File: src/rtl/segment_pkg.sv
// segment_pkg: shared seven-segment glyph table and segment bit-order constants
package segment_pkg;
  localparam int SEG_A = 0;
  localparam int SEG_B = 1;
  localparam int SEG_C = 2;
  localparam int SEG_D = 3;
  localparam int SEG_E = 4;
  localparam int SEG_F = 5;
  localparam int SEG_G = 6;
  localparam int NUM_SEGS = 7;
  localparam int NUM_GLYPHS = 32;
  typedef enum logic [4:0] {
    CODE_BLANK  = 5'd16,
    CODE_DASH   = 5'd17,
    CODE_H      = 5'd18,
    CODE_L      = 5'd19,
    CODE_P      = 5'd20,
    CODE_U      = 5'd21,
    CODE_R      = 5'd22,
    CODE_N      = 5'd23,
    CODE_O      = 5'd24,
    CODE_Y      = 5'd25,
    CODE_J      = 5'd26,
    CODE_UNDER  = 5'd27,
    CODE_EQUALS = 5'd28,
    CODE_OVER   = 5'd29,
    CODE_DEGREE = 5'd30,
    CODE_LAMP   = 5'd31
  } code_e;
  // Active-high {g,f,e,d,c,b,a} patterns, listed from code 31 down to code 0.
  localparam logic [NUM_GLYPHS-1:0][NUM_SEGS-1:0] GLYPH_TABLE = {
    7'h7F, 7'h63, 7'h01, 7'h48, 7'h08, 7'h1E, 7'h6E, 7'h5C,
    7'h54, 7'h50, 7'h3E, 7'h73, 7'h38, 7'h76, 7'h40, 7'h00,
    7'h71, 7'h79, 7'h5E, 7'h39, 7'h7C, 7'h77, 7'h6F, 7'h7F,
    7'h07, 7'h7D, 7'h6D, 7'h66, 7'h4F, 7'h5B, 7'h06, 7'h3F
  };
  function automatic logic [NUM_SEGS-1:0] glyph(input logic [4:0] code);
    return GLYPH_TABLE[code];
  endfunction
endpackage

File: src/rtl/segment_glyph_rom.sv
// segment_glyph_rom: 5-bit symbol code to active-high 7-segment pattern
module segment_glyph_rom
  import segment_pkg::*;
(
  input  logic [4:0] code,
  output logic [6:0] pattern
);
  assign pattern = glyph(code);
endmodule

File: src/rtl/binary_to_segment.sv
// binary_to_segment: registered seven-segment driver with blank override and polarity select
module binary_to_segment
  import segment_pkg::*;
#(
  parameter bit ACTIVE_LOW = 1'b1
) (
  input  logic       clk,
  input  logic       rst_n,
  input  logic [4:0] seven_in,
  input  logic       blank,
  output logic [6:0] seven_out
);
  logic [6:0] pattern;
  logic [6:0] drive;
  segment_glyph_rom u_rom (
    .code    (seven_in),
    .pattern (pattern)
  );
  assign drive = (blank ? 7'h00 : pattern) ^ {NUM_SEGS{ACTIVE_LOW}};
  // Output register; reset drives the dark pattern for the selected polarity.
  always_ff @(posedge clk or negedge rst_n)
    if (!rst_n) seven_out <= {NUM_SEGS{ACTIVE_LOW}};
    else seven_out <= drive;
endmodule

File: config.mk
export PLATFORM = ihp-sg13g2
export DESIGN_NAME = binary_to_segment
export DESIGN_NICKNAME = d
export VERILOG_FILES = /design/src/rtl/segment_pkg.sv /design/src/rtl/segment_glyph_rom.sv /design/src/rtl/binary_to_segment.sv
export SDC_FILE = /design/constraint.sdc
export NUM_CORES = 1
export LEC_CHECK = 0
export BUFFER_PORTS_ARGS = -buffer_cell sg13g2_buf_2
export CAP_MARGIN = 20
export CORE_AREA = 20 20 83 86
export DETAILED_ROUTE_END_ITERATION = 8
export DIE_AREA = 0 0 103 106
export PLACE_DENSITY = 0.63
export RECOVER_POWER = 25
export SYNTH_ARGS = -nofsm -noshare
export SYNTH_HDL_FRONTEND = slang
export SYNTH_SLANG_ARGS = --single-unit
File: constraint.sdc
create_clock -name clk -period 1.3 [get_ports clk]
set_input_delay 0.13 -clock clk [delete_from_list [all_inputs] [get_ports clk]]
set_output_delay 0.13 -clock clk [all_outputs]
set_load 0.05 [all_outputs]
==> results of run 1 <==
==> metrics by stage <==
step	total power, uW	std cells
global placement	468	114
global route	584	118
finish	557	118
floorplan	449	97
CTS	561	118
detailed placement	468	114
==> layout by cell type, fill, tap and decap left out, drive strengths merged <==
| master | instances |
|---|---|
| nor2 | 7 |
| nand3b | 2 |
| inv | 12 |
| nor3 | 1 |
| nor2b | 5 |
| buf | 29 |
| a22oi | 1 |
| mux2 | 1 |
| dfrbpq | 7 |
| o21ai | 14 |
| nand2b | 5 |
| a21o | 3 |
| nand2 | 5 |
| xor2 | 2 |
| and2 | 5 |
| a221oi | 7 |
| xnor2 | 1 |
| a21oi | 7 |
| or2 | 1 |
| nand3 | 3 |
==> area by class of cell <==
type                    instances  area share [%]
clock buffers                   3            2.02
flip-flops and latches          7            25.4
inverters                      11            4.44
repair buffers                 26            15.7
clock inverters                 1           0.404
multi-input cells              70            52.0
==> final timing paths <==
kind                                          end  depth (start not counted)
min in group asynchronous  seven_out[0]$_DFF_PN1_                          1
hold / removal             seven_out[5]$_DFF_PN1_                          2
max in group asynchronous  seven_out[4]$_DFF_PN1_                          1
setup / recovery           seven_out[6]$_DFF_PN1_                          6
==> logic make-up after synthesis <==
logic type	after synthesis	share of synthesized area (%)
AND/OR/NAND/NOR	34	22.4
multiplexers	1	1.37
buffers and inverters	20	21.4
XOR/XNOR	3	3.28
flip-flops	7	25.8
AO/OA/AOI/OAI	32	25.7
==> routing by layer <==
metal	share of wire (%)	global-route usage, %	up-vias
Metal5	0	0	-
Metal4	1.4	0	0
Metal3	48	4.71	10
Metal2	51	7.82	297
Metal1	-	-	375
==> cells in the mapped netlist <==
| cell type | instances |
|---|---|
| sg13g2_dfrbpq_1 | 7 |
| sg13g2_xnor2_1 | 1 |
| sg13g2_mux2_1 | 1 |
| sg13g2_nand3b_1 | 2 |
| sg13g2_o21ai_1 | 14 |
| sg13g2_a221oi_1 | 7 |
| sg13g2_buf_16 | 2 |
| sg13g2_nand2b_1 | 5 |
| sg13g2_a21oi_1 | 7 |
| sg13g2_or2_1 | 1 |
| sg13g2_and2_1 | 5 |
| sg13g2_nor2b_1 | 5 |
| sg13g2_a21o_1 | 3 |
| sg13g2_inv_1 | 11 |
| sg13g2_nand2_2 | 1 |
| sg13g2_buf_8 | 5 |
| sg13g2_buf_1 | 1 |
| sg13g2_a22oi_1 | 1 |
| sg13g2_nor2_1 | 7 |
| sg13g2_nand3_1 | 3 |
| sg13g2_buf_2 | 1 |
| sg13g2_nand2_1 | 4 |
| sg13g2_xor2_1 | 2 |
| sg13g2_nor3_1 | 1 |
==> power breakdown <==
part | total [uW] | internal, uW | switching [uW]
registers | 313 | 311 | 2.47
logic | 152 | 54.5 | 97.0
clock network | 92.4 | 47.7 | 44.6
==> flow_metrics.env, run 1 <==
export IMPL_place_ws_ps=332
export IMPL_cts_path_max_buffers=2
export IMPL_tritoncts="built"
export IMPL_synth_top_area_share_pct=25.8
export IMPL_finalHoldWorstSlack_ps=136
export IMPL_routed_via_count=682
export IMPL_coreArea_um2=3770
export IMPL_globalRoute_totalOverflow=0
export IMPL_max_cap_violations=0
export IMPL_n_fill_cell=266
export IMPL_largest_reg_flops=7
export IMPL_wl_metal3_um=1100
export IMPL_cts_hold_buffers_added=0
export IMPL_timing_setup_tns_ps=0
export IMPL_multiInputGateArea_um2=700
export IMPL_worst_path_max_delay_cell="sg13g2_a221oi_1"
export IMPL_floorplan_io_pins=15
export IMPL_fin_nets=127
export IMPL_registers_top_by_ff_count="seven_out"
export IMPL_portBuffers=14
export IMPL_cp_required_ps=1330
export IMPL_power_leakage_uw=0.154
export IMPL_cts_resized_gates=0
export IMPL_crit_path_start_kind="primary input"
export IMPL_global_route_usage_total_pct=3.02
export IMPL_cts_buffers=3
export IMPL_clock_sink_count=7
export IMPL_period_minus_slack_ps=833
export IMPL_place_area_um2=1320
export IMPL_antenna_found_initial=0
export IMPL_top_regs="seven_out (7)"
export IMPL_path_delay_family="compound AO/OA/AOI/OAI gates"
export IMPL_viasPerCell=5.78
export IMPL_worstSetupStartpoint="seven_in[3]"
export IMPL_avgSynthCellArea_um2=13.7
export IMPL_postLayoutCoreUtil_pct=35.7
export IMPL_yosys_cell_types_count=24
export IMPL_slew_headroom_pct=92.9
export IMPL_tapcell_inserted=0
export IMPL_vdd_ir_drop_max_uv=630
export IMPL_detailroute_wirelength_metal4_um=32
export IMPL_timing_worst_slew_pin_value_ps=179
export IMPL_drt_metal2_wl_um=1160
export IMPL_yosys_warnings=1
export IMPL_critical_path_fanouts_max=8
export IMPL_die_area_um2=10900
export IMPL_post_route_period_util_pct=64.1
export IMPL_powerDensity_nw_per_um2=413
export IMPL_post_dp_hpwl_um=1850
export IMPL_syn_to_final_growth_pct=1.50
export IMPL_clkTransAtPathRegs_ps=40
export IMPL_ys_seq_area_share_pct=25.8
export IMPL_timing_final_hold_violations=0
export IMPL_final_setup_worst_slack_ps=467
export IMPL_worstSetupEndpointType="flip-flop"
export IMPL_unrepaired_setup_endpoints_after_global_routing="no"
export IMPL_synth_net_count=105
export IMPL_grt_max_degree=9
export IMPL_timing_final_max_slew_violations=0
export IMPL_finish_instance_area_um2=1350
export IMPL_critical_path_n_buffers_inverters=2
export IMPL_route_antenna_remaining_nets=0
export IMPL_first_pass_iters=4
export IMPL_register_area_um2=343
export IMPL_drtIter0Drc=42
export IMPL_root_buffer_selected_by_cts="sg13g2_buf_2"
export IMPL_timing_fmax_ghz=1.20
export IMPL_ys_top_cells_by_area="sg13g2_dfrbpq_1, sg13g2_o21ai_1, sg13g2_buf_8, sg13g2_a221oi_1, sg13g2_buf_16"
export IMPL_grt_pass1_vias=678
export IMPL_postCtsSetupBuffers=0
export IMPL_die_height_um=106
export IMPL_syn_instance_count=97
export IMPL_routed_wl_um=2300
export IMPL_slowest_delay_ps=170
export IMPL_grt_first_pass_wirelength_um=3780
export IMPL_setup_viol=0
export IMPL_critical_path_arrival_ps=860
export IMPL_post_synth_instance_area_um2=1330
export IMPL_x_dimension_of_the_die_um=103
export IMPL_holdCritPathClass="in2reg"
export IMPL_setup_worst_path_class="in2reg"
export IMPL_synth_largest_area_cell="sg13g2_dfrbpq_1"
export IMPL_pins_over_their_fanout_limit=0
export IMPL_fraction_of_layout_instances_using_a_drive_strength_above_1_pct=14.4
export IMPL_postSynthRegisterBits=7
export IMPL_std_cell_rows=16
export IMPL_timing_critical_path_cells="buf_2, buf_1, or2_1, o21ai_1, a221oi_1, a21o_1"
export IMPL_cts_max_level=1
export IMPL_initial_cell_density_of_the_core_pct=35.2
export IMPL_detail_route_drc_violations=0
export IMPL_wire_per_inst_um=19.4
export IMPL_antenna_cells_inserted=0
export IMPL_hold_path_startpoint="blank"
export IMPL_status="complete, no violations"
export IMPL_finalWeightedCongestion=0.504
No activity file was read; power rests on OpenSTA's default activity.
==> inputs of run 2 (changes only) <==
==> constraint.sdc (replaced) <==
create_clock -name clk -period 0.8 [get_ports clk]
set_input_delay 0.08 -clock clk [delete_from_list [all_inputs] [get_ports clk]]
set_output_delay 0.08 -clock clk [all_outputs]
set_load 0.05 [all_outputs]
==> run 2 against run 1 <==
Net effect:
- setup slack lost 320 ps
- count of clock-buffer cells in the layout is the same
- global-route usage grew 0.18 points
- highest routed layer unchanged
- hold slack lost 51 ps
- non-clock buffer count grew 16
- sequential cell count is the same
- largest power group unchanged
- cell count grew 14%
==> flow_metrics.env, run 2 (synthesis results as in run 1) <==
export IMPL_slew_headroom_pct=93.1
export IMPL_timing_worst_slew_pin_value_ps=173
export IMPL_cts_resized_gates=0
export IMPL_global_route_usage_total_pct=3.20
export IMPL_crit_path_start_kind="primary input"
export IMPL_worstSetupStartpoint="seven_in[2]"
export IMPL_tapcell_inserted=0
export IMPL_cts_buffers=3
export IMPL_finalHoldWorstSlack_ps=85.1
export IMPL_coreArea_um2=3770
export IMPL_cts_hold_buffers_added=0
export IMPL_fraction_of_layout_instances_using_a_drive_strength_above_1_pct=20.1
export IMPL_routed_via_count=741
export IMPL_holdCritPathClass="in2reg"
export IMPL_vdd_ir_drop_max_uv=2360
export IMPL_post_dp_hpwl_um=2010
export IMPL_antenna_cells_inserted=0
export IMPL_timing_fmax_ghz=1.54
export IMPL_top_regs="seven_out (7)"
export IMPL_std_cell_rows=16
export IMPL_endpoint="seven_out[6]$_DFF_PN1_"
export IMPL_wire_per_inst_um=17.9
export IMPL_drtIter0Drc=57
export IMPL_setup_worst_path_class="in2reg"
export IMPL_postCtsSetupBuffers=0
export IMPL_initial_cell_density_of_the_core_pct=35.2
export IMPL_post_route_period_util_pct=81.4
export IMPL_n_fill_cell=262
export IMPL_powerDensity_nw_per_um2=614
export IMPL_registers_top_by_ff_count="seven_out"
export IMPL_multiInputGateArea_um2=700
export IMPL_placedCellCount=130
export IMPL_tritoncts="built"
export IMPL_cts_path_max_buffers=2
export IMPL_grt_first_pass_wirelength_um=4000
export IMPL_largest_reg_flops=7
export IMPL_timing_hold_worst_path_depth=2
export IMPL_portBuffers=14
export IMPL_grt_max_degree=9
export IMPL_place_ws_ps=-5.23
export IMPL_cp_required_ps=840
export IMPL_final_setup_worst_slack_ps=149
export IMPL_power_leakage_uw=0.145
export IMPL_finalWeightedCongestion=0.509
export IMPL_status="complete, no violations"
export IMPL_floorplan_io_pins=15
export IMPL_fin_nets=143
export IMPL_first_pass_iters=4
export IMPL_pins_over_their_fanout_limit=0
export IMPL_grt_pass1_vias=726
export IMPL_timing_final_max_slew_violations=0
export IMPL_root_buffer_selected_by_cts="sg13g2_buf_2"
export IMPL_viasPerCell=5.53
export IMPL_route_antenna_remaining_nets=0
export IMPL_critical_path_arrival_ps=690
export IMPL_x_dimension_of_the_die_um=103
export IMPL_cts_max_level=1
export IMPL_timing_setup_tns_ps=0
export IMPL_detail_route_drc_violations=0
export IMPL_die_height_um=106
export IMPL_final_cell_mix="sg13g2_buf_2, sg13g2_buf_1, sg13g2_o21ai_1, sg13g2_inv_1"
export IMPL_fin_cells=134
export IMPL_power_total_uw=946
export IMPL_routed_wl_um=2400
export IMPL_antenna_found_initial=0
export IMPL_setup_viol=0
export IMPL_die_area_um2=10900
export IMPL_register_area_um2=343
export IMPL_max_cap_violations=0
export IMPL_critical_path_fanouts_max=8
export IMPL_worstSetupEndpointType="flip-flop"
export IMPL_unrepaired_setup_endpoints_after_global_routing="no"
export IMPL_globalRoute_totalOverflow=0
export IMPL_syn_to_final_growth_pct=16.0
export IMPL_timing_final_hold_violations=0
export IMPL_clkTransAtPathRegs_ps=40
export IMPL_layout_cells_most_common="sg13g2_buf_2"
export IMPL_clock_sink_count=7
export IMPL_period_minus_slack_ps=651
run 2: area by class of cell:
cell class | count | area share [%]
inverter | 11 | 3.89
sequential | 7 | 22.3
timing repair buffer | 42 | 26.3
multi-input combinational | 70 | 45.5
clock inverter | 1 | 0.353
clock buffer | 3 | 1.77
run 2: routing by layer:
layer	track usage, %	wire [um]	up-vias
Metal5	0	0	-
Metal4	0	90	0
Metal3	5.04	1130	22
Metal2	8.23	1180	312
Metal1	-	-	407
run 2: how the worst min path moves through the flow:
stage / from / endpoint / slack [ps]
global placement: blank / seven_out[5]$_DFF_PN1_ / 240
detailed placement: blank / seven_out[1]$_DFF_PN1_ / 250
floorplan: blank / seven_out[0]$_DFF_PN1_ / 130
finish: blank / seven_out[0]$_DFF_PN1_ / 90
CTS: blank / seven_out[0]$_DFF_PN1_ / 90
global route: blank / seven_out[0]$_DFF_PN1_ / 80
run 2: critical path: stages:
cell and delay [ps]:
sg13g2_buf_2 100, sg13g2_buf_2 110, sg13g2_nand2_2 70, sg13g2_o21ai_1 110, sg13g2_a221oi_1 100, sg13g2_a21o_1 120
run 2: power by group:
group          switching [uW]  internal (uW)  total, uW
clock                    77.5           77.6        155
combinational             164            119        282
sequential               3.62            504        508
total                     245            701        946
run 2: per-stage QoR:
step	cell area [um^2]	util, %
CTS	1540	40.9
finish	1540	40.8
global route	1540	40.8
detailed placement	1510	40.0
global placement	1510	40.0
floorplan	1330	-
